**src/rtl/pong_pkg.sv**
```systemverilog
// pong_pkg: shared state encoding and playfield bounds for the pong ball logic
package pong_pkg;
  localparam int POS_W = 3;
  localparam int X_MIN = 1;
  localparam int X_MAX = 6;
  localparam int Y_MIN = 1;
  localparam int Y_PADDLE = 6;
  localparam int Y_OUT = 7;
  typedef enum logic [1:0] {IDLE = 2'd0, RUN = 2'd1, OVER = 2'd2} state_t;
endpackage

```
**src/rtl/tick_divider.sv**
```systemverilog
// tick_divider: counts 0..divisor-1 while enabled and pulses tick on the last count
module tick_divider #(
  parameter int W = 25
) (
  input  logic         clk,
  input  logic         reset,
  input  logic         en,
  input  logic         clr,
  input  logic [W-1:0] divisor,
  output logic         tick
);
  logic [W-1:0] cnt;
  // >= keeps the counter from running past a divisor that shrank mid-period
  assign tick = en && cnt >= divisor - W'(1);
  always_ff @(posedge clk) begin
    if (reset || clr) cnt <= '0;
    else if (en) cnt <= tick ? '0 : cnt + W'(1);
  end
endmodule

```
**src/rtl/ball_motion.sv**
```systemverilog
// ball_motion: ball FSM and position registers; SPEEDUP_EN enables divisor halving every 4 paddle hits
module ball_motion
  import pong_pkg::*;
#(
  parameter int POS_W = pong_pkg::POS_W,
  parameter int TICK_DIV = 25000000,
  parameter int X_START = 3,
  parameter int Y_START = 1
) (
  input  logic             clk,
  input  logic             reset,
  input  logic             start,
  input  logic             dir_x,
  input  logic             dir_y,
  output logic [POS_W-1:0] x_pos,
  output logic [POS_W-1:0] y_pos,
  output logic             step,
  output logic             running,
  output logic             game_over
);
  localparam int CW = $clog2(TICK_DIV + 1);
  localparam logic [POS_W-1:0] ONE = POS_W'(1);
  localparam logic [POS_W-1:0] XS = POS_W'(X_START);
  localparam logic [POS_W-1:0] YS = POS_W'(Y_START);
  localparam logic [POS_W-1:0] XMN = POS_W'(X_MIN);
  localparam logic [POS_W-1:0] XMX = POS_W'(X_MAX);
  localparam logic [POS_W-1:0] YMN = POS_W'(Y_MIN);
  localparam logic [POS_W-1:0] YPD = POS_W'(Y_PADDLE);
  localparam logic [POS_W-1:0] YOUT = POS_W'(Y_OUT);
  state_t state;
  logic tick, over_next;
  logic [CW-1:0] div;
  logic [POS_W-1:0] x_next, y_next;
  always_comb begin
    x_next = dir_x ? (x_pos == XMN ? XMN + ONE : x_pos - ONE) : (x_pos == XMX ? XMX - ONE : x_pos + ONE);
    y_next = dir_y ? (y_pos == YMN ? YMN + ONE : y_pos - ONE) : y_pos + ONE;
    over_next = !dir_y && y_pos == YPD;
  end
  tick_divider #(.W(CW)) u_tick (
    .clk(clk),
    .reset(reset),
    .en(state == RUN),
    .clr(state != RUN),
    .divisor(div),
    .tick(tick)
  );
`ifdef SPEEDUP_EN
  localparam int DMIN = TICK_DIV / 8 < 1 ? 1 : TICK_DIV / 8;
  logic [1:0] hits;
  logic hit;
  assign hit = tick && state == RUN && dir_y && y_pos == YPD;
  always_ff @(posedge clk) begin
    if (reset || state == IDLE) begin
      hits <= '0;
      div <= CW'(TICK_DIV);
    end else if (hit) begin
      hits <= hits + 2'd1;
      if (hits == 2'd3) div <= (div >> 1) < CW'(DMIN) ? CW'(DMIN) : div >> 1;
    end
  end
`else
  assign div = CW'(TICK_DIV);
`endif
  always_ff @(posedge clk) begin
    if (reset) begin
      state <= IDLE;
      x_pos <= XS;
      y_pos <= YS;
      step <= 1'b0;
      running <= 1'b0;
      game_over <= 1'b0;
    end else begin
      step <= 1'b0;
      case (state)
        IDLE: if (start) begin
          state <= RUN;
          running <= 1'b1;
        end
        RUN: if (tick) begin
          x_pos <= x_next;
          y_pos <= over_next ? YOUT : y_next;
          step <= 1'b1;
          if (over_next) begin
            state <= OVER;
            running <= 1'b0;
            game_over <= 1'b1;
          end
        end
        OVER: if (start) begin
          state <= IDLE;
          game_over <= 1'b0;
          x_pos <= XS;
          y_pos <= YS;
        end
        default: state <= IDLE;
      endcase
    end
  end
endmodule

```
**config.mk**
```make
export PLATFORM = ihp-sg13g2
export DESIGN_NAME = ball_motion
export DESIGN_NICKNAME = d
export VERILOG_FILES = /design/src/rtl/pong_pkg.sv /design/src/rtl/tick_divider.sv /design/src/rtl/ball_motion.sv
export SDC_FILE = /design/constraint.sdc
export NUM_CORES = 1
export LEC_CHECK = 0
export ABC_AREA = 1
export ABC_CLOCK_PERIOD_IN_PS = 3700
export BUFFER_PORTS_ARGS = -buffer_cell sg13g2_buf_2
export CAP_MARGIN = 25
export CORE_UTILIZATION = 35
export DETAILED_ROUTE_END_ITERATION = 12
export SLEW_MARGIN = 20
export SYNTH_ARGS = -nofsm -noshare
export SYNTH_HDL_FRONTEND = slang
export SYNTH_SLANG_ARGS = --single-unit
```
**constraint.sdc**
```tcl
create_clock -name clk -period 3.7 [get_ports clk]
set_input_delay 0.185 -clock clk [delete_from_list [all_inputs] [get_ports clk]]
set_output_delay 0.185 -clock clk [all_outputs]
set_load 0.01 [all_outputs]
```
== Yosys cells after proc, flatten, opt, wreduce, memory -nomap -nowiden ==
Cells that the tools add are included.

* Register bits: 36
* Bits of input ports: 5
* Output and inout bits: 9
* Logic and storage cells: 64

* $add $sub $neg: 5
* $lt $le $gt $ge: 1
* Equal/unequal tests: 11
* Muxes and demuxes: 27
* Bitwise operators: 1
* Reduce and logical (&&, ||, !) cells: 12

{| class="wikitable"
|+ Operators by type and width
! kind !! count
|-
| 3-bit two-way mux || 10
|-
| 25-bit by 1-bit adder with 25-bit output, second input constant || 1
|-
| 25-bit >= comparator, second input constant || 1
|-
| 25-bit two-way mux || 1
|-
| 3-bit case mux with 2 select lines || 2
|-
| 4-bit AND reduction || 3
|-
| 2-bit two-way mux || 4
|-
| 2-bit inequality test, second input constant || 4
|-
| 1-bit two-way mux || 7
|-
| 3-bit by 1-bit adder with 3-bit output, second input constant || 2
|-
| 3-bit by 1-bit == test with 1-bit output, second input constant || 2
|-
| 3-bit == test, second input constant || 2
|-
| 2-bit case mux with 3 select lines || 1
|-
| 3-bit by 1-bit subtractor with 3-bit output, second input constant || 2
|-
| 1-bit case mux with 2 select lines || 2
|-
| 2-bit nonzero test || 2
|-
| 3-bit AND reduction || 1
|-
| 2-bit by 1-bit == test with 1-bit output, second input constant || 1
|-
| 2-bit == test, second input constant || 1
|-
| 1-bit logical AND || 2
|-
| 2-bit zero test || 1
|-
| 2-bit by 1-bit inequality test with 1-bit output, second input constant || 1
|-
| 2-bit OR reduction || 1
|-
| 1-bit zero test || 1
|-
| 2 further kinds || 2
|}

== Depth between registers and ports, before layout ==
Gate-level depths: netlist (run 1).

* Word-level depth: 6
* Depth in mapped cells: 13
* Mapped depth without buffers: 13

== Cells and area by module ==
Synthesis (run 1) repeated with hierarchy kept, for this count alone.

* Cell total of the unflattened synthesis: 417
* Area total of the unflattened synthesis: 5156.4 um^2

{| class="wikitable"
|+ Modules (own cells, without submodules)
! module !! instances !! cells each !! area each (um^2) !! seq. area each (um^2)
|-
| tick_divider || 1 || 322 || 3913.5 || 1224.7
|-
| ball_motion || 1 || 95 || 1242.9 || 538.9
|}

== Worst setup path after synthesis (run 1) ==
OpenSTA, ideal clock, no wires.

* Path type: flip-flop to flip-flop
* From: register u_tick.cnt[0]
* To: register u_tick.cnt[20]
* Library setup time: 119 ps
* Data arrival time: 1457 ps
* Data required time: 3581 ps
* Path slack: 2125 ps
* Stages on the path, launching flop included: 14
* Path buffers: 0
* Clock period less this slack: 1575 ps
* Cells stage by stage: dfrbpq_1 > nand2_2 > nor3_2 > nand3_1 > nor2_2 > nand2_2 > nor3_2 > nand3_1 > nor3_2 > nand2_2 > inv_2 > nand2b_2 > nand2_1 > nor2_2

* Word-level cells in the longest chain between the ends: 3
* Elaborated cells between the ends (all ways): 4
* Those cells by class: add/sub: 1; order compare: 1; mux: 1; reduce/logical: 1

{| class="wikitable"
|+ Ends and longest elaborated chain
! what !! RTL line !! source
|-
| from (decl) || tick_divider.sv:12 || <nowiki>logic [W-1:0] cnt;</nowiki>
|-
| from (signal assigned) || tick_divider.sv:17 || <nowiki>else if (en) cnt <= tick ? '0 : cnt + W'(1);</nowiki>
|-
| 25-bit >= comparator || tick_divider.sv:14 || <nowiki>assign tick = en && cnt >= divisor - W'(1);</nowiki>
|-
| 1-bit logical AND || tick_divider.sv:14 ||
|-
| 25-bit two-way mux (*) || tick_divider.sv:17 ||
|}

Every way passes the cells marked *; elsewhere a longest branch is shown, timed or not.
A chain may end at the register's enable or synchronous reset.

== Worst setup path after layout (run 1) ==
Same ends and word-level chain as after synthesis.

==> impl_metrics.json, run 1 <==
{
  "outcome": "finished, final reports clean",
  "grt_start_max_net_pins": 9,
  "ys_ff_latch": 36,
  "die_area_sq_mm": 0.0172,
  "r2r_end": "u_tick.cnt[20]",
  "tap_cells": 0,
  "drt_drc_violations_left": 0,
  "worstSetupPathType": "reg2reg",
  "grt_overflow": 0,
  "synth_top_area_cell": "dfrbpq_1",
  "p_sw_frac": 0.145,
  "rr_worst_depth": 13,
  "hold_viol": 0,
  "portBuffers": 13,
  "clockPowerShare": 0.249,
  "ys_seq_area_frac": 0.543,
  "ys_warn_count": 1,
  "post_cts_resized": 0,
  "worst_slack_ns": 1.89,
  "cts_setup_buffers": 0,
  "syn2layout_area_growth_pct": 16.6,
  "clk_latency_ns": 0.22,
  "endpoint_kind": "flop",
  "io_pins": 14,
  "finalSetupViolations": 0,
  "drtIter0Drc": 67,
  "place_area_sq_mm": 0.00363,
  "cts_sinks": 36,
  "dpl.cell_count": 261,
  "synth_cell_types": 27,
  "vias": 1402,
  "tightest_slew_ns": 0.258,
  "yosys_most_used_dff": "dfrbpq_1",
  "maxCapViolCount": 0,
  "grt_use_total": 0.0396,
  "postLayoutCoreUtil": 0.417,
  "fp-row-count": 25,
  "p_per_area_mw_per_mm2": 192,
  "worstReg2RegStart": "u_tick.cnt[0]",
  "wirelength_mm": 4.49,
  "timing.final.max_slew_violations": 0,
  "critPathMaxFanout": 8,
  "power_frac_seq": 0.721,
  "dr.pass1.iters": 4,
  "ant_nets": 0,
  "rsz0062_at_grt": "false",
  "final_cell_area_sq_mm": 0.00379,
  "crit_arrival_ns": 1.92,
  "dp_hpwl_mm": 3.47,
  "diodes": 0,
  "cts-root-buf": "buf_4",
  "fp.dieW_um": 131,
  "cts_buffer_depth": 2,
  "whs_endpoint": "y_pos[1]",
  "startpoint_type": "flop",
  "p_int_mw": 0.622,
  "yosysMostFrequentCell": "dfrbpq_1",
  "clkTransAtPathRegs_ns": 0.04,
  "crit_chain": "nand2_2 > nor3_2 > nand3_1 > nor2_2 > nand2_2 > nor3_2 > nand3_1 > nor3_2 > nand2_2 > inv_2 > nand2b_2 > nand2_1 > nor2_2",
  "fillCellCount": 565,
  "place.gp.congestion": 0.462,
  "cts-hold-fix-buffers": 0,
  "max_stage_delay_ns": 0.26,
  "core_area_sq_mm": 0.00907,
  "syn_avg_cell_area_sq_um": 15.4,
  "min_path_type": "in2reg",
  "max_slew_margin": 0.897,
  "finClkSkew_ns": 0.00512,
  "final_nets": 277,
  "ff2ff_setup_slack_ns": 1.89,
  "antenna_found_initial": 0,
  "drive_above_1_share": 0.135,
  "post-route-min-period_ns": 1.81,
  "synthTopCellsByArea": "dfrbpq_1 (54%), nor2_1 (6.3%), nand2_1 (6.0%)",
  "leakage_nw": 341,
  "syn_inst": 211,
  "numCtsBuffers": 9,
  "required_ns": 3.81,
  "grt_pass1_wl_mm": 7.45,
  "place_ws_ns": 1.88,
  "grt_pass1_vias": 1367,
  "h-tree-depth": 3,
  "stdcell_count": 274,
  "drv_fanout": 0,
  "start_util": 0.358,
  "power_switching_mw": 0.105,
  "ys_top_cells_by_count": "dfrbpq_1 (36), nor2_1 (28), nand2_1 (27), inv_1 (26), nor3_1 (20)",
  "fin_setup_tns_ns": 0,
  "power_frac_comb": 0.029,
  "vdd_ir_drop_max_mv": 1.85,
  "holdCritStartpoint": "reset",
  "worstHoldPathCells": 2,
  "via_per_inst": 5.12,
  "period_share": 0.489,
  "synth_area_sq_mm": 0.00325,
  "max_freq_mhz": 553,
  "yosysTopAreaCellShare": 0.543,
  "wire_per_inst_um": 16.4,
  "fp.dieH_um": 131,
  "cts_tree": "built",
  "cp_slowest_cell": "nor3_2"
}
==> layer usage <==
metal   share of wire  vias to the layer above  wire length, um  track usage
Metal1              -                      807                -            -
Metal5              0                        -                0            0
Metal3           0.46                       15             2060       0.0681
Metal2           0.52                      580             2340       0.0932
Metal4          0.019                        0               86            0
==> power groups by stage <==
stage	sequential [mW]	combinational [mW]	clock, mW
5_1_grt	0.524	0.0247	0.206
3_3_place_gp	0.531	0.0209	0
2_1_floorplan	0.531	0.0141	0
6_report	0.525	0.0213	0.181
4_1_cts	0.525	0.0211	0.189
3_5_place_dp	0.531	0.0211	0
==> cell families (layout without fill, tap and decap cells) <==
family                    count (synthesis)  in the layout  share of synthesized area
DFF                                      36             36                      0.543
AOI/OAI and AO/OA                        27             27                     0.0793
buffers and inverters                    30             58                     0.0525
xor gates and xnor gates                  5              5                     0.0223
and+or+nand+nor                         112            112                      0.301
other                                     1             36                    0.00223
==> worst max-delay path, delay by kind of cell (launching register included) <==
kind / cells / cell delay (ns)
DFF: 1 / 0.21
and+or+nand+nor: 12 / 1.45
buffers and inverters: 1 / 0.06
==> flip-flops by register name (all words and copies together), names as in the netlist <==
signal / count
u_tick.cnt: 25
x_pos: 3
game_over: 1
y_pos: 3
running: 1
step: 1
state: 2
==> per-stage QoR <==
step	power [mW]	hold WS, ns
global placement	0.552	0.269
finish	0.728	0.112
floorplan	0.545	0.238
global route	0.755	0.103
detailed placement	0.552	0.283
CTS	0.735	0.0948
==> placed cells by master, fill, tap and decap left out, types with 2 or more instances in the layout <==
cell type	Yosys	final
nand3_1	12	12
inv_1	26	30
nor3_2	4	4
nand2_1	27	27
nand4_1	3	3
inv_2	2	2
tiehi	1	36
o21ai_1	6	6
a21oi_1	18	18
buf_1	2	4
a21o_1	2	2
buf_2	0	13
nor2_2	2	2
xnor2_1	4	4
nor2b_1	2	2
buf_4	0	9
and2_1	3	3
nand2b_1	3	3
nor3_1	20	20
nor2_1	28	28
dfrbpq_1	36	36
nand2_2	3	3
==> layout make-up <==
cell class / instances / area [sq um] / share of cell area
inverter: 28 / 156 / 0.0412
timing repair buffer: 17 / 147 / 0.0388
clock buffer: 9 / 131 / 0.0345
sequential: 36 / 1760 / 0.466
clock inverter: 4 / 21.8 / 0.00575
tie: 36 / 261 / 0.0690
multi-input combinational: 144 / 1310 / 0.345
==> worst max-delay path by stage <==
| stage | start | to | depth (start not counted) |
|---|---|---|---|
| after floorplan | u_tick.cnt[0] | u_tick.cnt[20] | 13 |
| after global placement | u_tick.cnt[0] | u_tick.cnt[20] | 13 |
| after detailed placement | u_tick.cnt[0] | u_tick.cnt[20] | 13 |
| after CTS | u_tick.cnt[0] | u_tick.cnt[20] | 13 |
| after global routing | u_tick.cnt[0] | u_tick.cnt[20] | 13 |
| final | u_tick.cnt[0] | u_tick.cnt[20] | 13 |
(Power assumes the default switching activity.)
==> inputs of run 2 (changes only) <==
--- a/config.mk
+++ b/config.mk
@@ -6,7 +6,7 @@
 export NUM_CORES = 1
 export LEC_CHECK = 0
 export ABC_AREA = 1
-export ABC_CLOCK_PERIOD_IN_PS = 3700
+export ABC_CLOCK_PERIOD_IN_PS = 1550
 export BUFFER_PORTS_ARGS = -buffer_cell sg13g2_buf_2
 export CAP_MARGIN = 25
 export CORE_UTILIZATION = 35
==> constraint.sdc (replaced) <==
create_clock -name clk -period 1.55 [get_ports clk]
set_input_delay 0.0775 -clock clk [delete_from_list [all_inputs] [get_ports clk]]
set_output_delay 0.0775 -clock clk [all_outputs]
set_load 0.01 [all_outputs]
==> impl_metrics.json, run 2 (same netlist as run 1, synthesis figures left out) <==
{
  "clkTransAtPathRegs_ns": 0.04,
  "finalHoldWorstSlack_ns": 0.0632,
  "max_stage_delay_ns": 0.19,
  "crit_chain": "nand2_2 > nor3_2 > nand3_1 > nor2_2 > nand2_2 > nor3_2 > nand3_1 > nor3_2 > buf_2 > nand4_1 > a21oi_1",
  "cp-startpoint": "u_tick.cnt[1]",
  "p_int_mw": 1.51,
  "core_area_sq_mm": 0.00907,
  "io_pins": 14,
  "place.gp.congestion": 0.462,
  "vdd_ir_drop_max_mv": 3.28,
  "critical_path_depth": 11,
  "clk_latency_ns": 0.22,
  "drt_drc_violations_left": 0,
  "grt_overflow": 0,
  "numCtsBuffers": 9,
  "crit_arrival_ns": 1.58,
  "p_per_area_mw_per_mm2": 447,
  "startpoint_type": "flop",
  "endpoint": "u_tick.cnt[24]",
  "fp.dieH_um": 131,
  "r2r_end": "u_tick.cnt[24]",
  "rr_worst_depth": 11,
  "leakage_nw": 330,
  "h-tree-depth": 3,
  "die_area_sq_mm": 0.0172,
  "max_freq_mhz": 677,
  "hold_viol": 0,
  "endpoint_kind": "flop",
  "grt_start_max_net_pins": 9,
  "start_util": 0.358,
  "grt_pass1_wl_mm": 7.57,
  "power_frac_seq": 0.708,
  "fp-row-count": 25,
  "worstReg2RegStart": "u_tick.cnt[1]",
  "period_share": 0.953,
  "fp.dieW_um": 131,
  "critPathMaxFanout": 5,
  "clockPowerShare": 0.261,
  "final_common_cell": "tiehi",
  "dp_hpwl_mm": 3.46,
  "finClkSkew_ns": 0.00497,
  "final_nets": 291,
  "maxCapViolCount": 0,
  "power_frac_comb": 0.031,
  "antenna_found_initial": 0,
  "syn2layout_area_growth_pct": 21.8,
  "vias": 1460,
  "max_slew_margin": 0.921,
  "diodes": 0,
  "grt_use_total": 0.0397,
  "cts_tree": "built",
  "cts_buffer_depth": 2,
  "via_per_inst": 5.02,
  "finalSetupViolations": 0,
  "tightest_slew_ns": 0.197,
  "cts_sinks": 36,
  "wirelength_mm": 4.63,
  "post-route-min-period_ns": 1.48,
  "grt_pass1_vias": 1406,
  "cp_slowest_cell": "dfrbpq_2",
  "largest_register": "u_tick.cnt",
  "reg_top3": "u_tick.cnt x25, x_pos x3, y_pos x3",
  "p_sw_frac": 0.147,
  "ff2ff_setup_slack_ns": 0.07,
  "tap_cells": 0,
  "drv_fanout": 0,
  "p_total_mw": 1.77,
  "final_cell_mix": "tiehi (36), dfrbpq_1 (33), inv_1 (30), nor2_1 (28), nand2_1 (27)",
  "dr.pass1.iters": 4,
  "path_common_cell": "nor3_2",
  "wire_per_inst_um": 15.9,
  "worstSetupPathType": "reg2reg",
  "cts-root-buf": "buf_4",
  "critPathTopFamily": "simple AND/OR/NAND/NOR gates",
  "portBuffers": 13,
  "ant_nets": 0,
  "fin_setup_tns_ns": 0,
  "power_switching_mw": 0.260,
  "timing.final.max_slew_violations": 0,
  "drive_above_1_share": 0.162,
  "rsz0062_at_grt": "true",
  "drtIter0Drc": 82,
  "min_path_type": "in2reg",
  "largest_reg_flops": 25,
  "required_ns": 1.65,
  "outcome": "finished, final reports clean",
  "timing.critical_path.buf_inv": 1
}
[run 2: changes by cell type in the layout (fill, tap and decap cells not counted), moves of 2 or more]
cell and delta:
buf_1 +13, buf_2 +3, dfrbpq_1 -3, dfrbpq_2 +3
nor3_1 -2, nor3_2 +2
[run 2: power groups by stage]
stage	sequential [mW]	combinational, mW	clock, mW
final	1.25	0.0542	0.462
after floorplan	1.27	0.0337	0
after global placement	1.27	0.0504	0
after global routing	1.25	0.0629	0.520
after detailed placement	1.27	0.0509	0
after CTS	1.25	0.0527	0.479
[run 2: layout make-up]
class | instances | area [sq um]
repair buffers | 31 | 263
fillers | 580 | 5120
flip-flops and latches | 36 | 1770
inverters | 28 | 156
clock inverters | 4 | 21.8
clock buffers | 12 | 152
tie cells | 36 | 261
multi-input cells | 144 | 1330
[run 2: metal layers]
layer / vias to the layer above / wire [um] / part of all wire / global-route usage
Metal5: - / 0 / 0 / 0
Metal4: 0 / 38 / 0.0082 / 0
Metal3: 10 / 2070 / 0.45 / 0.0679
Metal2: 609 / 2520 / 0.54 / 0.0937
Metal1: 841 / - / - / -
[run 2: metrics by stage]
stage	setup slack (ns)	util	cells	cell area, sq um
6_report	0.0723	0.436	291	3960
5_1_grt	-0.0418	0.436	291	3960
4_1_cts	0.00629	0.427	284	3870
3_5_place_dp	0.0114	0.406	267	3680
3_3_place_gp	0.0917	0.406	267	3680
2_1_floorplan	-0.0188	-	246	3500
[run 2: worst min-delay path by stage]
| stage | depth (start not counted) | to | slack, ns | startpoint |
|---|---|---|---|---|
| CTS | 3 | running | 0.05 | start |
| finish | 3 | running | 0.06 | start |
| floorplan | 1 | running | 0.13 | reset |
| detailed placement | 2 | y_pos[1] | 0.24 | reset |
| global route | 3 | running | 0.06 | start |
| global placement | 2 | y_pos[1] | 0.24 | reset |
[run 2: tightest hold or removal path, delay by kind of cell]
family / cells / cell delay (ns)
buffers and inverters: 1 / 0.08
AND/OR/NAND/NOR: 1 / 0.04
AO/OA/AOI/OAI: 1 / 0.06
[run 2: repair_timing]
action                                  4_1_cts  5_1_grt
endpoints found under the hold margin         1        0
hold buffers                                  1        0
resized for setup                             0        7
endpoints found under the setup margin        0       19
setup buffers                                 0        7
==> inputs of run 3 (changes only) <==
--- a/config.mk
+++ b/config.mk
@@ -9,6 +9,7 @@
 export ABC_CLOCK_PERIOD_IN_PS = 1550
 export BUFFER_PORTS_ARGS = -buffer_cell sg13g2_buf_2
 export CAP_MARGIN = 25
+export CORE_MARGIN = 18
 export CORE_UTILIZATION = 35
 export DETAILED_ROUTE_END_ITERATION = 12
 export SLEW_MARGIN = 20
==> impl_metrics.json, run 3 (same netlist as run 1, synthesis figures left out) <==
{
  "drv_fanout": 0,
  "max_stage_delay_ns": 0.22,
  "die_area_sq_mm": 0.0175,
  "core_area_sq_mm": 0.00907,
  "diodes": 0,
  "tightest_slew_ns": 0.211,
  "largest_reg_flops": 25,
  "critPathMaxFanout": 7,
  "vdd_ir_drop_max_mv": 3.86,
  "portBuffers": 13,
  "dr.pass1.iters": 4,
  "grt_start_max_net_pins": 9,
  "h-tree-depth": 3,
  "fp-row-count": 25,
  "vias": 1469,
  "endpoint_kind": "flop",
  "grt_pass1_vias": 1435,
  "io_pins": 14,
  "max_slew_margin": 0.916,
  "multiInputGateArea_sq_mm": 0.00133,
  "start_util": 0.358,
  "wire_per_inst_um": 16.9,
  "fp.dieH_um": 132,
  "drt_drc_violations_left": 0,
  "p_per_area_mw_per_mm2": 445,
  "cts_tree": "built",
  "critical_path_depth": 13,
  "hold_viol": 0,
  "holdCritStartpoint": "start",
  "ant_nets": 0,
  "timing.critical_path.buf_inv": 1,
  "grt_pass1_wl_mm": 7.98,
  "antenna_found_initial": 0,
  "seq_area_sq_mm": 0.00177,
  "finalSetupViolations": 0,
  "min_path_type": "in2reg",
  "cts_sinks": 36,
  "syn2layout_area_growth_pct": 23.0,
  "grt_overflow": 0,
  "finalHoldWorstSlack_ns": 0.0566,
  "clk_latency_ns": 0.23,
  "ff2ff_setup_slack_ns": 0.01,
  "required_ns": 1.67,
  "clkTransAtPathRegs_ns": 0.04,
  "endpoint": "u_tick.cnt[20]",
  "grt_use_total": 0.0417,
  "cts_buffer_depth": 2,
  "cts-root-buf": "buf_4",
  "largest_register": "u_tick.cnt",
  "worstSetupPathType": "reg2reg",
  "timing.final.max_slew_violations": 0,
  "place.gp.congestion": 0.440,
  "maxCapViolCount": 0,
  "cp-startpoint": "u_tick.cnt[1]",
  "dp_hpwl_mm": 3.64,
  "final_nets": 294,
  "cp_slowest_cell": "nor3_2",
  "crit_chain": "nand2_2 > nor3_2 > nand3_1 > nor2_2 > nand2_2 > nor3_2 > nand3_1 > nor3_2 > nand2_2 > inv_4 > nand2b_2 > nand2_1 > nor2_2",
  "tap_cells": 0,
  "startpoint_type": "flop",
  "rsz0062_at_grt": "true",
  "drive_above_1_share": 0.156,
  "postLayoutCoreUtil": 0.440,
  "numCtsBuffers": 9,
  "via_per_inst": 5.00,
  "crit_arrival_ns": 1.66,
  "reg_top3": "u_tick.cnt x25, x_pos x3, y_pos x3",
  "fillCellCount": 581,
  "final_common_cell": "tiehi",
  "finClkSkew_ns": 0.00490,
  "outcome": "finished, final reports clean",
  "wirelength_mm": 4.98,
  "final_cell_mix": "tiehi (36), dfrbpq_1 (33), inv_1 (30), nand2_1 (27), nor2_1 (26)",
  "rr_worst_depth": 13,
  "drtIter0Drc": 64,
  "critPathTopFamily": "simple AND/OR/NAND/NOR gates",
  "max_freq_mhz": 650,
  "fp.dieW_um": 132,
  "r2r_end": "u_tick.cnt[20]",
  "post-route-min-period_ns": 1.54,
  "worstHoldPathCells": 3,
  "period_share": 0.993,
  "worstReg2RegStart": "u_tick.cnt[1]",
  "leakage_nw": 325
}
-- run 3: cell types whose count changed in the layout (fill, tap and decap cells not counted) --
cell | previous run | this run
buf_1 | 17 | 22
buf_2 | 16 | 13
nor2_1 | 28 | 26
nor2_2 | 2 | 4
a21oi_1 | 17 | 18
a21oi_2 | 2 | 1
buf_8 | 0 | 1
inv_2 | 2 | 1
inv_4 | 0 | 1
-- run 3: worst min path at each step --
stage                          end  slack (ns)
after floorplan            running        0.13
after global placement    y_pos[1]        0.24
after detailed placement   running        0.24
after CTS                  running        0.05
after global routing       running        0.06
final                      running        0.06
-- run 3: layout make-up --
| cell class | instances | area share |
|---|---|---|
| Tie cell | 36 | 0.0654 |
| Multi-Input combinational cell | 144 | 0.334 |
| Timing Repair Buffer | 34 | 0.0741 |
| Clock inverter | 4 | 0.00545 |
| Sequential cell | 36 | 0.443 |
| Clock buffer | 12 | 0.0382 |
| Inverter | 28 | 0.0400 |
-- run 3: what timing repair did --
action | 4_1_cts | 5_1_grt
endpoints found under the hold margin | 2 | 0
hold buffers | 1 | 0
endpoints found under the setup margin | 0 | 22
setup buffers | 0 | 11
gates resized for setup | 0 | 10
-- run 3: power breakdown --
group | total (mW) | internal (mW) | switching [mW]
sequential | 1.25 | 1.25 | 0.00268
combinational | 0.0553 | 0.0173 | 0.0380
clock | 0.469 | 0.242 | 0.227
-- run 3: routing by layer --
metal   global-route usage  vias up  wire, um
Metal1                   -      844         -
Metal2               0.104      605      2750
Metal3              0.0670       20      2140
Metal4            0.000271        0        91
Metal5                   0        -         0
-- run 3: stage by stage --
stage | power, mW | setup WS, ns | setup TNS [ns] | area (sq um) | instances
after floorplan | 1.30 | -0.0188 | -0.0207 | 3500 | 246
after global placement | 1.32 | 0.113 | 0 | 3670 | 266
after detailed placement | 1.32 | 0.0410 | 0 | 3670 | 266
after CTS | 1.79 | 0.0217 | 0 | 3860 | 283
after global routing | 1.84 | -0.160 | -1.03 | 3990 | 294
final | 1.78 | 0.0116 | 0 | 3990 | 294
-- run 3: tightest hold or removal path: cells and delay by family --
| kind | cells | cell delay (ns) |
|---|---|---|
| buffers and inverters | 1 | 0.08 |
| AO/OA/AOI/OAI | 1 | 0.05 |
| AND/OR/NAND/NOR | 1 | 0.04 |
